[src/rtl/matrix_slot_scanner_pkg.sv]
// Shared types and header-field layout for the matrix-storage slot scanner.
package matrix_scan_pkg;

    // Shape filter applied to every usable slot header.
    typedef enum logic [1:0] {
        FILT_ANY   = 2'd0,
        FILT_EXACT = 2'd1,
        FILT_ROWS  = 2'd2,
        FILT_COLS  = 2'd3
    } scan_filter_t;

    typedef enum logic [2:0] {
        ST_IDLE  = 3'd0,
        ST_ISSUE = 3'd1,
        ST_WAIT  = 3'd2,
        ST_CHECK = 3'd3,
        ST_EMIT  = 3'd4,
        ST_NEXT  = 3'd5,
        ST_DONE  = 3'd6
    } scan_state_t;

    // Header word layout (bits [31:0] of the first word of every slot).
    localparam int HDR_ID_MSB    = 31;
    localparam int HDR_ID_LSB    = 24;
    localparam int HDR_ROWS_MSB  = 23;
    localparam int HDR_ROWS_LSB  = 16;
    localparam int HDR_COLS_MSB  = 15;
    localparam int HDR_COLS_LSB  = 8;
    localparam int HDR_VALID_BIT = 0;

    // True when a usable slot's shape satisfies the requested filter.
    function automatic logic filter_pass(input scan_filter_t filt,
                                         input logic [7:0]   rows,
                                         input logic [7:0]   cols,
                                         input logic [7:0]   want_rows,
                                         input logic [7:0]   want_cols);
        logic pass;
        pass = 1'b0;
        case (filt)
            FILT_ANY:   pass = 1'b1;
            FILT_EXACT: pass = (rows == want_rows) && (cols == want_cols);
            FILT_ROWS:  pass = (rows == want_rows);
            FILT_COLS:  pass = (cols == want_cols);
            default:    pass = 1'b0;
        endcase
        return pass;
    endfunction

endpackage

[src/rtl/matrix_slot_scanner_header_decode.sv]
// Combinational slot-header decoder: splits the header word into fields,
// decides whether the slot holds a usable matrix, and applies the shape filter.
module matrix_header_decode
    import matrix_scan_pkg::*;
(
    input  logic [31:0]  hdr_word,
    input  logic [7:0]   slot_idx,
    input  scan_filter_t filter,
    input  logic [7:0]   want_rows,
    input  logic [7:0]   want_cols,
    output logic [7:0]   hdr_id,
    output logic [7:0]   hdr_rows,
    output logic [7:0]   hdr_cols,
    output logic         usable,
    output logic         hit,
    output logic         id_mismatch
);

    logic hdr_valid;
    logic unused_hdr_bits;

    // Reserved header bits carry no meaning for the scan.
    assign unused_hdr_bits = ^hdr_word[HDR_COLS_LSB-1:HDR_VALID_BIT+1];

    // Field split, usability test and filter match.
    always_comb begin
        hdr_id      = hdr_word[HDR_ID_MSB:HDR_ID_LSB];
        hdr_rows    = hdr_word[HDR_ROWS_MSB:HDR_ROWS_LSB];
        hdr_cols    = hdr_word[HDR_COLS_MSB:HDR_COLS_LSB];
        hdr_valid   = hdr_word[HDR_VALID_BIT];
        id_mismatch = hdr_valid && (hdr_id != slot_idx);
        usable      = hdr_valid && (hdr_id == slot_idx) &&
                      (hdr_rows != 8'd0) && (hdr_cols != 8'd0);
        hit         = usable &&
                      filter_pass(filter, hdr_rows, hdr_cols, want_rows, want_cols);
    end

endmodule

[src/rtl/matrix_slot_scanner.sv]
// Matrix slot scanner: walks slot headers in BRAM, filters them by shape and
// streams every hit over a valid/ready port, keeping a hit mask and count.
module matrix_slot_scanner
    import matrix_scan_pkg::*;
#(
    parameter int BLOCK_SIZE   = 1152,
    parameter int DATA_WIDTH   = 32,
    parameter int ADDR_WIDTH   = 14,
    parameter int NUM_SLOTS    = 8,
    parameter int FIRST_SLOT   = 1,
    parameter int READ_LATENCY = 1
) (
    input  logic                             clk,
    input  logic                             rst_n,
    input  logic                             start,
    input  logic                             abort,
    input  logic [1:0]                       filter_mode,
    input  logic [7:0]                       want_rows,
    input  logic [7:0]                       want_cols,
    output logic [ADDR_WIDTH-1:0]            bram_rd_addr,
    input  logic [DATA_WIDTH-1:0]            bram_rd_data,
    output logic                             match_valid,
    input  logic                             match_ready,
    output logic [7:0]                       match_id,
    output logic [7:0]                       match_rows,
    output logic [7:0]                       match_cols,
    output logic [NUM_SLOTS-1:0]             match_mask,
    output logic [$clog2(NUM_SLOTS+1)-1:0]   match_count,
    output logic                             busy,
    output logic                             done,
    output logic                             hdr_error
);

    localparam int SLOT_W = (NUM_SLOTS > 1) ? $clog2(NUM_SLOTS) : 1;
    localparam int CNT_W  = $clog2(NUM_SLOTS + 1);
    localparam int LAT_W  = (READ_LATENCY > 1) ? $clog2(READ_LATENCY) : 1;

    localparam logic [ADDR_WIDTH-1:0] FIRST_ADDR = ADDR_WIDTH'(FIRST_SLOT * BLOCK_SIZE);
    localparam logic [ADDR_WIDTH-1:0] BLOCK_STEP = ADDR_WIDTH'(BLOCK_SIZE);
    localparam logic [SLOT_W-1:0]     FIRST_IDX  = SLOT_W'(FIRST_SLOT);
    localparam logic [SLOT_W-1:0]     LAST_SLOT  = SLOT_W'(NUM_SLOTS - 1);
    localparam logic [LAT_W-1:0]      LAT_LAST   = LAT_W'(READ_LATENCY - 1);
    localparam bit                    EMPTY_SCAN = (FIRST_SLOT >= NUM_SLOTS);

    scan_state_t             state;
    scan_state_t             next_state;
    logic [SLOT_W-1:0]       slot;
    logic [ADDR_WIDTH-1:0]   addr_acc;
    logic [LAT_W-1:0]        lat_cnt;
    scan_filter_t            filt_q;
    logic [7:0]              want_rows_q;
    logic [7:0]              want_cols_q;
    logic                    scan_start;

    logic [7:0]              dec_id;
    logic [7:0]              dec_rows;
    logic [7:0]              dec_cols;
    logic                    dec_usable;
    logic                    dec_hit;
    logic                    dec_id_mismatch;
    logic                    unused_dec;

    assign scan_start = (state == ST_IDLE) && start && !abort;
    assign unused_dec = dec_usable;

    matrix_header_decode u_decode (
        .hdr_word    (bram_rd_data[31:0]),
        .slot_idx    (8'(slot)),
        .filter      (filt_q),
        .want_rows   (want_rows_q),
        .want_cols   (want_cols_q),
        .hdr_id      (dec_id),
        .hdr_rows    (dec_rows),
        .hdr_cols    (dec_cols),
        .usable      (dec_usable),
        .hit         (dec_hit),
        .id_mismatch (dec_id_mismatch)
    );

    // State register.
    always_ff @(posedge clk or negedge rst_n) begin
        if (!rst_n) begin
            state <= ST_IDLE;
        end else begin
            state <= next_state;
        end
    end

    // Next-state logic and state-decoded outputs; abort overrides every transition.
    always_comb begin
        next_state  = state;
        match_valid = 1'b0;
        busy        = 1'b0;
        done        = 1'b0;
        case (state)
            ST_IDLE: begin
                if (start && !abort) begin
                    next_state = EMPTY_SCAN ? ST_DONE : ST_ISSUE;
                end
            end
            ST_ISSUE: begin
                busy       = 1'b1;
                next_state = ST_WAIT;
            end
            ST_WAIT: begin
                busy = 1'b1;
                if (lat_cnt == LAT_LAST) begin
                    next_state = ST_CHECK;
                end
            end
            ST_CHECK: begin
                busy       = 1'b1;
                next_state = dec_hit ? ST_EMIT : ST_NEXT;
            end
            ST_EMIT: begin
                busy        = 1'b1;
                match_valid = 1'b1;
                if (match_ready) begin
                    next_state = ST_NEXT;
                end
            end
            ST_NEXT: begin
                busy       = 1'b1;
                next_state = (slot == LAST_SLOT) ? ST_DONE : ST_ISSUE;
            end
            ST_DONE: begin
                done       = 1'b1;
                next_state = ST_IDLE;
            end
            default: next_state = ST_IDLE;
        endcase
        if (abort && (state != ST_IDLE)) begin
            next_state = ST_IDLE;
        end
    end

    // Scan request latch: filter and wanted shape are captured when a scan is accepted.
    always_ff @(posedge clk) begin
        if (scan_start) begin
            filt_q      <= scan_filter_t'(filter_mode);
            want_rows_q <= want_rows;
            want_cols_q <= want_cols;
        end
    end

    // Scan datapath: slot/address walk, read-latency count, hit bookkeeping.
    always_ff @(posedge clk or negedge rst_n) begin
        if (!rst_n) begin
            slot         <= '0;
            addr_acc     <= '0;
            lat_cnt      <= '0;
            bram_rd_addr <= '0;
            match_id     <= '0;
            match_rows   <= '0;
            match_cols   <= '0;
            match_mask   <= '0;
            match_count  <= '0;
            hdr_error    <= 1'b0;
        end else if (scan_start) begin
            slot        <= FIRST_IDX;
            addr_acc    <= FIRST_ADDR;
            match_mask  <= '0;
            match_count <= '0;
            hdr_error   <= 1'b0;
        end else if (!abort) begin
            case (state)
                ST_ISSUE: begin
                    bram_rd_addr <= addr_acc;
                    lat_cnt      <= '0;
                end
                ST_WAIT: begin
                    if (lat_cnt != LAT_LAST) begin
                        lat_cnt <= lat_cnt + LAT_W'(1);
                    end
                end
                ST_CHECK: begin
                    if (dec_id_mismatch) begin
                        hdr_error <= 1'b1;
                    end
                    if (dec_hit) begin
                        match_mask  <= match_mask | (NUM_SLOTS'(1) << slot);
                        match_count <= match_count + CNT_W'(1);
                        match_id    <= dec_id;
                        match_rows  <= dec_rows;
                        match_cols  <= dec_cols;
                    end
                end
                ST_NEXT: begin
                    if (slot != LAST_SLOT) begin
                        slot     <= slot + SLOT_W'(1);
                        addr_acc <= addr_acc + BLOCK_STEP;
                    end
                end
                default: ;
            endcase
        end
    end

endmodule

[config.mk]
export PLATFORM = ihp-sg13g2
export DESIGN_NAME = matrix_slot_scanner
export DESIGN_NICKNAME = d
export VERILOG_FILES = /design/src/rtl/matrix_slot_scanner_pkg.sv /design/src/rtl/matrix_slot_scanner_header_decode.sv /design/src/rtl/matrix_slot_scanner.sv
export SDC_FILE = /design/constraint.sdc
export NUM_CORES = 1
export LEC_CHECK = 0
export ABC_CLOCK_PERIOD_IN_PS = 2000
export BUFFER_PORTS_ARGS = -buffer_cell sg13g2_buf_2
export CORE_MARGIN = 35
export CORE_UTILIZATION = 40
export CTS_CLUSTER_SIZE = 7
export DETAILED_ROUTE_END_ITERATION = 12
export GPL_ROUTABILITY_DRIVEN = 0
export GPL_TIMING_DRIVEN = 0
export PLACE_DENSITY = 0.76
export SLEW_MARGIN = 20
export SYNTH_ARGS = -nofsm -noshare
export SYNTH_HDL_FRONTEND = slang
export SYNTH_SLANG_ARGS = --single-unit
[constraint.sdc]
create_clock -name clk -period 2 [get_ports clk]
set_clock_uncertainty 0.1 [all_clocks]
set_input_delay 0.2 -clock clk [delete_from_list [all_inputs] [get_ports clk]]
set_output_delay 0.2 -clock clk [all_outputs]
set_load 0.02 [all_outputs]
After elaboration in Yosys (flattened, before gate mapping)
Cells that the tools add are included.
{"block": "totals", "reg_bits": 90, "output_inout_bits": 54}
{"block": "classes", "addsub": 4, "eq_ne": 19, "shift": 1, "n_mux": 33, "bitwise": 3, "reduce_logical": 30}
{"op": "$mux W14", "count": 4}
{"op": "$mux W8", "count": 4}
{"op": "$mux W3", "count": 9}
{"op": "$pmux W3 S6", "count": 1}
{"op": "$reduce_and A3 Y1", "count": 6}
{"op": "$eq A8 B8 Y1", "count": 2}
{"op": "$mux W4", "count": 4}
{"op": "$reduce_bool A8 Y1", "count": 2}
{"op": "$add A14 B11 Y14 const B", "count": 1}
{"op": "$eq A3 B3 Y1 const B", "count": 4}
{"op": "$reduce_bool A2 Y1", "count": 6}
{"op": "$logic_and A1 B1 Y1", "count": 10}
{"op": "$mux W1", "count": 9}
{"op": "$ne A3 B3 Y1 const B", "count": 3}
{"op": "$eq A8 B3 Y1", "count": 1}
{"op": "$ne A8 B3 Y1", "count": 1}
{"op": "$or A8 B8 Y8", "count": 1}
{"op": "$shl A1 B3 Y8 const A", "count": 1}
{"op": "$eq A3 B2 Y1 const B", "count": 2}
{"op": "$reduce_or A5 Y1", "count": 1}
{"op": "$add A4 B1 Y4 const B", "count": 1}
{"op": "$eq A2 B2 Y1 const B", "count": 2}
{"op": "$pmux W1 S4", "count": 1}
{"op": "$reduce_and A4 Y1", "count": 1}
{"op": "other kinds (12)", "count": 13}

Depth between registers and ports, before layout
Gate-level depths: netlist of run 1.
{"block": "depth", "word_depth": 9, "mapped_depth": 9}

Hierarchy
A second synthesis of run 1 with hierarchy kept.
{"block": "hier_totals", "cells_unflattened": 327, "hier_area_um2": 6638.8}
{"mod": "matrix_slot_scanner", "n_inst": 1, "cells_per_inst": 261, "area_each_um2": 5898.5}
{"mod": "matrix_header_decode", "n_inst": 1, "cells_per_inst": 66, "area_each_um2": 740.3}

Least setup slack after synthesis of run 1
OpenSTA, ideal clock, no wires.
{"block": "synth_timing", "path_type": "input port to flip-flop", "from": "input bram_rd_data[29]", "to": "register match_cols[2]", "setup_ns": 0.119, "arrival_ns": 1.139, "required_time_ns": 1.781, "setup_slack_ns": 0.642, "stages": 8, "path_buffers": 3, "cell_sequence": "nor4_1 nor2b_1 and3_1 buf_2 nand4_1 buf_4 buf_4 mux2_1"}
{"block": "synth_via", "elab_chain_len": 6}
{"item": "from (decl)", "line": "matrix_slot_scanner.sv:21", "source": "input logic [DATA_WIDTH-1:0] bram_rd_data,"}
{"item": "$eq A8 B3 Y1", "line": "matrix_slot_scanner_header_decode.sv:32", "source": "usable = hdr_valid && (hdr_id == slot_idx) &&"}
{"item": "$logic_and A1 B1 Y1 (2 in series)", "line": "matrix_slot_scanner_header_decode.sv:32"}
{"item": "$logic_and A1 B1 Y1", "line": "matrix_slot_scanner_header_decode.sv:33", "source": "(hdr_rows != 8'd0) && (hdr_cols != 8'd0);"}
{"item": "$logic_and A1 B1 Y1", "line": "matrix_slot_scanner_header_decode.sv:34", "source": "hit = usable &&"}
{"item": "$reduce_and A4 Y1 (no line)"}
{"item": "to (signal assigned)", "line": "matrix_slot_scanner.sv:185", "source": "match_cols <= dec_cols;"}
{"item": "to (decl)", "line": "matrix_slot_scanner.sv:26", "source": "output logic [7:0] match_cols,"}
Every way passes these cells.
A chain may end at the register's enable or synchronous reset.

Worst setup path after layout of run 1
{"block": "layout_timing", "from": "input bram_rd_data[19]", "to": "register match_cols[6]"}
{"block": "layout_via", "elab_chain_len": 5}
{"item": "$eq A8 B8 Y1 or $reduce_bool A8 Y1 (tied branches)", "line": "matrix_slot_scanner_pkg.sv:41, matrix_slot_scanner_pkg.sv:42, matrix_slot_scanner_header_decode.sv:33"}
{"item": "$logic_and A1 B1 Y1, on equally long branches", "line": "matrix_slot_scanner_pkg.sv:41, matrix_slot_scanner_header_decode.sv:32"}
{"item": "$pmux W1 S4 or $logic_and A1 B1 Y1 (tied branches)", "line": "matrix_slot_scanner_pkg.sv:39, matrix_slot_scanner_header_decode.sv:33"}
{"item": "$logic_and A1 B1 Y1 (*)", "line": "matrix_slot_scanner_header_decode.sv:34"}
{"item": "$reduce_and A4 Y1 (no line) (*)"}
Mark *: on every way between the ends. The rest lies on a longest branch, timed or not.

==> impl_metrics.yaml, run 1 <==
synthesis:
  ys_seq_elements: 75
  avgSynthCellArea_um2: 21.1
  synthTopCellsByArea: "dfrbpq_1 59%, mux2_1 14%, xnor2_1 3.9%"
  synthCells: 297
  ys_types: 29
  synth_area_mm2: 0.00627
  seq_area_frac_synth_pct: 58.6
  yosysTopAreaCellShare_pct: 58.6
  yosysWarnings: 1
  yosysTopAreaCell: "dfrbpq_1"
setup_path:
  arrival_ns: 1.97
  start_kind: "primary input"
  path_max_fanout: 8
  startpoint: "bram_rd_data[19]"
  crit_path_end: "match_cols[6]"
  reg2reg_to: "match_cols[6]"
  worstRegToRegCells: 11
  worstSetupPathType: "primary input to flop"
  cp_data_required_time_ns: 2.11
  setup.worst_path.end_class: "flop"
  rrSetupSlack_ns: 0.15
  r2r-start: "slot[0]"
clock_tree:
  cts.path.max_buffers: 2
  cts_sinks: 75
  numCtsBuffers: 17
  root_buffer: "buf_4"
  htree_levels: 4
  cts_tree: "built"
  clk_latency_ns: 0.33
  clk_pin_slew_worst_paths_ns: 0.03
place:
  dp.cells: 437
  port_buffers: 94
  dp_hpwl_mm: 12.2
  pre_cts_slack_ns: 0.0646
flow_run:
  max_cap_violations: 0
timing:
  rsz0062_at_grt: "false"
  worst_slack_ns: 0.139
  drv_fanout: 1
  fin_crit_sh_pct: 93.0
  hold_viol: 0
  relSlewSlack_pct: 88.8
  drv_slew: 0
  setup_violations: 0
  worstMarginPinSlew_ns: 0.280
  tns_ns: 0
  layout_min_cycle_time_ns: 1.86
  fmax_mhz: 537
floorplanning:
  core_mm2: 0.0151
  rows: 32
  num_io_pins: 109
  die_width_um: 195
  taps: 0
  die_area_mm2: 0.0381
  initial_core_util_pct: 41.6
  die_h_um: 195
layout:
  fin_nets: 551
  drive_above_1_share_pct: 23.8
  areaGrowthSynthToFinish_pct: 35.9
  antenna_cells: 0
  instances_no_fill: 499
  layout_common_cells: "96 x buf_2, 75 x dfrbpq_1, 48 x mux2_1, 40 x buf_1, 39 x dlygate4sd3_1"
  final_common_cell: "buf_2"
routing:
  route.detailed.drc: 0
  ant_nets: 0
  dr.pass1.iters: 4
  wirelength_mm: 15.1
  vias_per_cell: 5.50
  wire_per_inst_um: 30.4
  drtIter0Drc: 63
  vias: 2743
power_and_ir_drop:
  peakVddDrop_mv: 7.90
  seqPwrFrac_pct: 61.2
  clkPwrFrac_pct: 27.0
  power.leakage_nw: 469
  swShare_pct: 17.7
  p_comb_share_pct: 11.8
  intPower_mw: 3.06
  net-switching-power_uw: 658
  power.density_mw_per_mm2: 437
global_routing:
  grt_max_degree: 17
  grt_pass1_wl_mm: 22.5
  grt_usage_pct: 5.33
  antenna_found_initial: 0
  grt_overflow: 0
  grt_pass1_vias: 2898
run_status:
  violations: "fanout limit"
  status: "complete, but fails checks"
hold_path:
  hold_path_class: "primary input to flop"
  hold_path_depth: 5
==> power groups by stage <==
stage	sequential [mW]	clock [mW]	combinational [mW]
2_1_floorplan	2.29	0	0.250
3_3_place_gp	2.30	0	0.360
3_5_place_dp	2.30	0	0.388
4_1_cts	2.28	1.03	0.436
5_1_grt	2.29	1.09	0.486
6_report	2.28	1.01	0.440
==> cells by family (layout without fill, tap and decap cells) <==
group	count (synthesis)	after routing	share of synthesized area, %
AO/OA/AOI/OAI	24	24	3.76
XOR/XNOR	27	27	6.25
buffers and inverters	29	208	3.79
flip-flops	75	75	58.6
multiplexers	48	48	13.9
other	2	25	0.231
AND/OR/NAND/NOR	92	92	13.5
==> worst min-delay path by stage <==
stage	startpoint	end	slack, ns
after floorplan	abort	state[1]	0.16
after global placement	match_id[5]	match_id[5]	0.16
after detailed placement	match_id[3]	match_id[3]	0.17
after CTS	match_ready	state[0]	0.08
after global routing	match_ready	state[0]	0.07
final	match_ready	state[0]	0.09
==> area by class of cell <==
type	instances	area, µm²
Buffer	22	200
Tie cell	25	181
Multi-Input combinational cell	191	2350
Fill cell	808	6570
Inverter	7	38.1
Clock inverter	5	27.2
Clock buffer	17	392
Timing Repair Buffer	157	1670
Sequential cell	75	3670
==> timing repair <==
item,4_1_cts,5_1_grt
resized for setup,0,1
hold buffers,39,0
endpoints found under the setup margin,0,9
endpoints found under the hold margin,41,0
setup buffers,0,1
==> worst max-delay path, stage by stage <==
cell and delay, ns:
dlygate4sd3_1 0.37, buf_2 0.10, nor4_1 0.23, a221oi_1 0.15, and3_1 0.11, buf_2 0.10
nand4_1 0.06, buf_4 0.13, buf_4 0.11, buf_1 0.20, mux2_1 0.21
==> state kept, by name, summed over array words and instances (netlist names) <==
register	flops
match_cols	8
match_id	8
match_mask	8
match_rows	8
want_cols_q	8
want_rows_q	8
addr_acc	7
bram_rd_addr	7
match_count	4
slot	3
state	3
filt_q	2
hdr_error	1
==> synthesized netlist by cell type <==
cell / count
nor2_1: 17
dfrbpq_1: 75
and4_1: 1
nand3_1: 8
nand2b_1: 4
or2_1: 1
nor2b_1: 3
a21o_1: 2
o21ai_1: 12
buf_2: 1
xor2_1: 10
or3_1: 1
buf_8: 1
a21oi_1: 8
tiehi: 1
mux2_1: 48
and3_1: 4
nor4_1: 5
a221oi_1: 2
inv_1: 7
nand4_1: 15
nor3_2: 2
nand2_1: 17
xnor2_1: 17
buf_1: 17
nor3_1: 2
and2_1: 12
buf_4: 3
tielo: 1
==> through the flow <==
stage / utilization (%) / power (mW) / hold slack (ns) / cell area [µm²]
after global placement: 48.3 / 2.66 / 0.164 / 7290
final: 56.5 / 3.72 / 0.0938 / 8520
after global routing: 56.5 / 3.86 / 0.0663 / 8520
after floorplan: - / 2.54 / 0.156 / 6440
after detailed placement: 49.4 / 2.69 / 0.166 / 7460
after CTS: 56.4 / 3.74 / 0.0779 / 8510
==> routing by layer <==
metal	routed length, µm	track usage, %	share of wire (%)
Metal5	0	0	0
Metal4	137	0	0.90
Metal3	6510	8.34	43
Metal2	8510	13.5	56
Note: power is estimated with default switching activity, not from simulation.
==> run 2: changes to the inputs <==
CORE_UTILIZATION = 56   (was 40)
PLACE_DENSITY = 0.87   (was 0.76)
==> impl_metrics.yaml, run 2 (synthesis results as in run 1) <==
run_status:
  status: "complete, but fails checks"
  violations: "fanout limit"
floorplanning:
  die_h_um: 176
  num_io_pins: 109
  rows: 27
  initial_core_util_pct: 58.2
  core_mm2: 0.0108
  taps: 0
  die_area_mm2: 0.0309
  die_width_um: 176
power_and_ir_drop:
  power.leakage_nw: 217
  power.density_mw_per_mm2: 440
  peakVddDrop_mv: 6.11
  total_power_mw: 3.75
timing:
  worstMarginPinSlew_ns: 0.335
  fmax_mhz: 525
  layout_min_cycle_time_ns: 1.90
  fin_crit_sh_pct: 95.2
  hold_viol: 0
  rsz0062_at_grt: "false"
  drv_fanout: 1
  relSlewSlack_pct: 86.6
  setup_violations: 0
  drv_slew: 0
  tns_ns: 0
  holdWs_ns: 0.0645
clock_tree:
  cts_tree: "built"
  cts.path.max_buffers: 2
  clk_latency_ns: 0.33
  cts_sinks: 75
  htree_levels: 4
  clk_pin_slew_worst_paths_ns: 0.03
  root_buffer: "buf_4"
  numCtsBuffers: 17
  cts_setup_buffers: 0
hold_path:
  hold_path_class: "primary input to flop"
  hold_path_depth: 5
  min_from: "match_ready"
  hold_path_end: "state[0]"
global_routing:
  antenna_found_initial: 0
  grt_pass1_wl_mm: 23.3
  grt_pass1_vias: 2999
  grt_overflow: 0
  grt_usage_pct: 6.90
  grt_max_degree: 17
place:
  dp_hpwl_mm: 11.6
  port_buffers: 94
  postPlaceCellArea_mm2: 0.00746
routing:
  vias_per_cell: 5.73
  dr.pass1.iters: 4
  ant_nets: 0
  route.detailed.drc: 0
  wirelength_mm: 16.0
  wire_per_inst_um: 32.1
  vias: 2854
  drtIter0Drc: 186
layout:
  finish.instance_area_mm2: 0.00851
  fin_nets: 550
  antenna_cells: 0
  fillers: 391
  layout_common_cells: "95 x buf_2, 75 x dfrbpq_1, 48 x mux2_1, 40 x buf_1, 39 x dlygate4sd3_1"
  drive_above_1_share_pct: 23.7
  final_util_pct: 79.0
  final_common_cell: "buf_2"
  areaGrowthSynthToFinish_pct: 35.8
setup_path:
  start_kind: "primary input"
  rrSetupSlack_ns: 0.12
  worstRegToRegCells: 11
  worstSetupPathType: "primary input to flop"
  arrival_ns: 2.02
  cp_data_required_time_ns: 2.11
  r2r-start: "slot[0]"
  reg2reg_to: "match_cols[0]"
  path_max_fanout: 8
  setup.worst_path.end_class: "flop"
flow_run:
  max_cap_violations: 0
## run 2: power by group
group          internal, mW  switching [mW]  total [mW]
combinational         0.239           0.212       0.451
sequential             2.21          0.0734        2.29
clock                 0.610           0.402        1.01
total                  3.06           0.687        3.75
## run 2: worst max-delay path by stage
stage | start | end | cells past startpoint
3_3_place_gp | bram_rd_data[12] | match_cols[3] | 8
5_1_grt | bram_rd_data[12] | match_cols[0] | 10
2_1_floorplan | bram_rd_data[29] | match_cols[2] | 8
3_5_place_dp | slot[0] | match_rows[5] | 11
4_1_cts | bram_rd_data[8] | match_cols[1] | 10
6_report | bram_rd_data[15] | match_cols[0] | 10
## run 2: worst max-delay path, stage by stage
cell and delay [ns]:
dlygate4sd3_1 0.38, buf_2 0.10, xnor2_1 0.10, nand4_1 0.12, o21ai_1 0.32, nand4_1 0.18, buf_4 0.14, buf_8 0.08
buf_1 0.20, mux2_1 0.19
## run 2: layout make-up
| type | count | area, µm² | share of cell area, % |
|---|---|---|---|
| inverter | 7 | 38.1 | 0.447 |
| clock buffer | 17 | 392 | 4.60 |
| clock inverter | 5 | 27.2 | 0.320 |
| sequential | 75 | 3670 | 43.1 |
| multi-input combinational | 191 | 2350 | 27.6 |
| buffer | 22 | 200 | 2.34 |
| timing repair buffer | 156 | 1660 | 19.5 |
| tie | 25 | 181 | 2.13 |
## run 2: layer usage
layer	part of all wire, %	track usage (%)	up-vias	wire length (µm)
Metal5	0	0	-	0
Metal4	2.5	0.0564	0	404
Metal3	41	10.1	80	6540
Metal2	57	18.3	1314	9060
Metal1	-	-	1460	-
## run 2: what timing repair did
action,4_1_cts,5_1_grt
hold buffers,39,0
hold endpoints to repair,41,0
resized for setup,0,0
## run 2: through the flow
step | worst slack (ns) | std cells
detailed placement | 0.163 | 437
floorplan | 0.642 | 320
CTS | 0.125 | 498
global route | 0.0131 | 498
finish | 0.0954 | 498
global placement | 0.428 | 414
==> run 3: changes to the inputs <==
ABC_AREA = 1   (was unset)
CORE_UTILIZATION = 57   (was 56)
==> impl_metrics.yaml, run 3 <==
run_status:
  status: "complete, but fails checks"
  violations: "fanout limit"
power_and_ir_drop:
  seqPwrFrac_pct: 57.6
  p_comb_share_pct: 20.1
  swShare_pct: 22.3
  intPower_mw: 3.47
  clkPwrFrac_pct: 22.3
  power.density_mw_per_mm2: 499
  power.leakage_nw: 238
  peakVddDrop_mv: 6.53
  net-switching-power_uw: 998
clock_tree:
  cts_tree: "built"
  cts_setup_buffers: 0
  cts_sinks: 75
  ctsResizeCount: 0
  htree_levels: 4
  cts.path.max_buffers: 2
  clk_pin_slew_worst_paths_ns: 0.03
  numCtsBuffers: 17
  ctsHoldBuffers: 38
  root_buffer: "buf_4"
  clk_latency_ns: 0.33
timing:
  worst_slack_ns: 0.272
  layout_min_cycle_time_ns: 1.73
  drv_slew: 0
  rsz0062_at_grt: "false"
  fmax_mhz: 579
  relSlewSlack_pct: 87.9
  fin_crit_sh_pct: 86.4
  tns_ns: 0
  hold_viol: 0
  worstMarginPinSlew_ns: 0.302
  setup_violations: 0
  drv_fanout: 1
synthesis:
  avgSynthCellArea_um2: 17.2
  ys_seq_elements: 75
  seq_area_frac_synth_pct: 54.5
  netlist_top_cells_count: "75 x dfrbpq_1, 63 x nand2_1, 38 x inv_1, 33 x o21ai_1, 32 x nand3_1"
  yosysWarnings: 1
  synthCells: 391
  synthTopCellsByArea: "dfrbpq_1 55%, nand2_1 6.8%, mux2_1 5.4%"
  ys_types: 30
  synth.most_common_cell: "dfrbpq_1"
  synthFlopType: "dfrbpq_1"
  yosysTopAreaCellShare_pct: 54.5
  yosysTopAreaCell: "dfrbpq_1"
  synth_area_mm2: 0.00674
floorplanning:
  taps: 0
  rows: 28
  initial_core_util_pct: 58.7
  die_width_um: 179
  core_mm2: 0.0115
  num_io_pins: 109
  die_area_mm2: 0.0319
  die_h_um: 179
layout:
  finish.instance_area_mm2: 0.00896
  multi_input_area_mm2: 0.00247
  areaGrowthSynthToFinish_pct: 32.9
  fin_nets: 642
  register_area_mm2: 0.00367
  fillers: 444
  final_common_cell: "buf_2"
  drive_above_1_share_pct: 23.6
  layout_common_cells: "95 x buf_2, 75 x dfrbpq_1, 63 x nand2_1, 43 x inv_1, 38 x dlygate4sd3_1"
  antenna_cells: 0
setup_path:
  path_max_fanout: 8
  start_kind: "primary input"
  arrival_ns: 1.82
  cp_slowest_stage_delay_ns: 0.36
  cpMaxStageDelayCell: "dlygate4sd3_1"
  cp_data_required_time_ns: 2.09
  path_cells: "dlygate4sd3_1 -> buf_2 -> inv_2 -> nand2_1 -> nand2_2 -> nor2_2 -> nand3_1 -> nor2_2 -> nand2_2 -> nor3_2 -> buf_8 -> buf_8 -> buf_1 -> nand2_1 -> o21ai_1"
  worstSetupPathType: "primary input to flop"
  setup.worst_path.end_class: "flop"
flow_run:
  max_cap_violations: 0
place:
  port_buffers: 94
  dp_hpwl_mm: 12.5
  postPlaceCellArea_mm2: 0.00792
  pre_cts_slack_ns: 0.305
hold_path:
  hold_path_class: "primary input to asynchronous set/reset pin"
routing:
  ant_nets: 0
  route.detailed.drc: 0
  wirelength_mm: 16.2
  vias_per_cell: 5.53
  dr.pass1.iters: 4
  drtIter0Drc: 197
  wire_per_inst_um: 27.5
  vias: 3265
global_routing:
  grt_max_degree: 17
  grt_pass1_vias: 3351
  grt_overflow: 0
  grt_pass1_wl_mm: 24.4
  grt_usage_pct: 6.97
  antenna_found_initial: 0
run 3: layer usage:
metal | vias up | global-route usage, % | part of all wire [%] | wire [µm]
Metal5 | - | 0 | 0 | 0
Metal4 | 0 | 0.181 | 3.7 | 593
Metal3 | 96 | 9.69 | 39 | 6350
Metal2 | 1487 | 19.0 | 57 | 9280
Metal1 | 1682 | - | - | -
run 3: worst max-delay path: cells and delay by family:
kind / cells / cell delay (ns)
AOI/OAI and AO/OA: 1 / 0.07
and+or+nand+nor: 8 / 0.67
buffers and inverters: 6 / 0.87
run 3: cell type report:
type                    count  share of cell area, %
tie cells                  25                   2.03
flip-flops and latches     75                   41.0
plain buffers              20                   3.83
multi-input cells         253                   27.6
clock inverters             5                  0.304
repair buffers            154                   18.2
clock buffers              17                   4.38
inverters                  41                   2.59
run 3: final timing paths:
check	from	to	slack [ns]	cells after the start
worst max register to register	state[2]	want_rows_q[6]	0.30	9
worst min-delay path	rst_n	slot[1]	0.05	2
max in group asynchronous	rst_n	addr_acc[11]	1.17	4
min in group clk	abort	state[0]	0.09	5
worst max-delay path	bram_rd_data[25]	match_cols[0]	0.27	15
worst min register to register	match_id[6]	match_id[6]	0.18	1
run 3: cell families (layout without fill, tap and decap cells):
logic type | after synthesis | in the layout | share of synthesized area (%)
multiplexers | 20 | 20 | 5.39
buffers and inverters | 61 | 237 | 8.54
AO/OA/AOI/OAI | 48 | 48 | 6.57
other | 2 | 25 | 0.215
XOR/XNOR | 21 | 21 | 4.52
AND/OR/NAND/NOR | 164 | 164 | 20.2
flip-flops | 75 | 75 | 54.5
run 3: power groups by stage:
stage | clock network (mW) | registers [mW] | logic (mW)
2_1_floorplan | 0 | 2.58 | 0.561
3_3_place_gp | 0 | 2.58 | 0.791
3_5_place_dp | 0 | 2.59 | 0.843
4_1_cts | 1.01 | 2.57 | 0.896
5_1_grt | 1.06 | 2.60 | 0.998
6_report | 0.995 | 2.57 | 0.900
run 3: through the flow:
stage | power, mW | hold slack [ns] | utilization [%] | instances
global placement | 3.37 | 0.163 | 67.6 | 508
global route | 4.65 | 0.0570 | 78.0 | 590
CTS | 4.48 | 0.0572 | 78.0 | 590
finish | 4.47 | 0.0483 | 78.0 | 590
detailed placement | 3.44 | 0.167 | 68.9 | 530
floorplan | 3.14 | 0.164 | - | 414
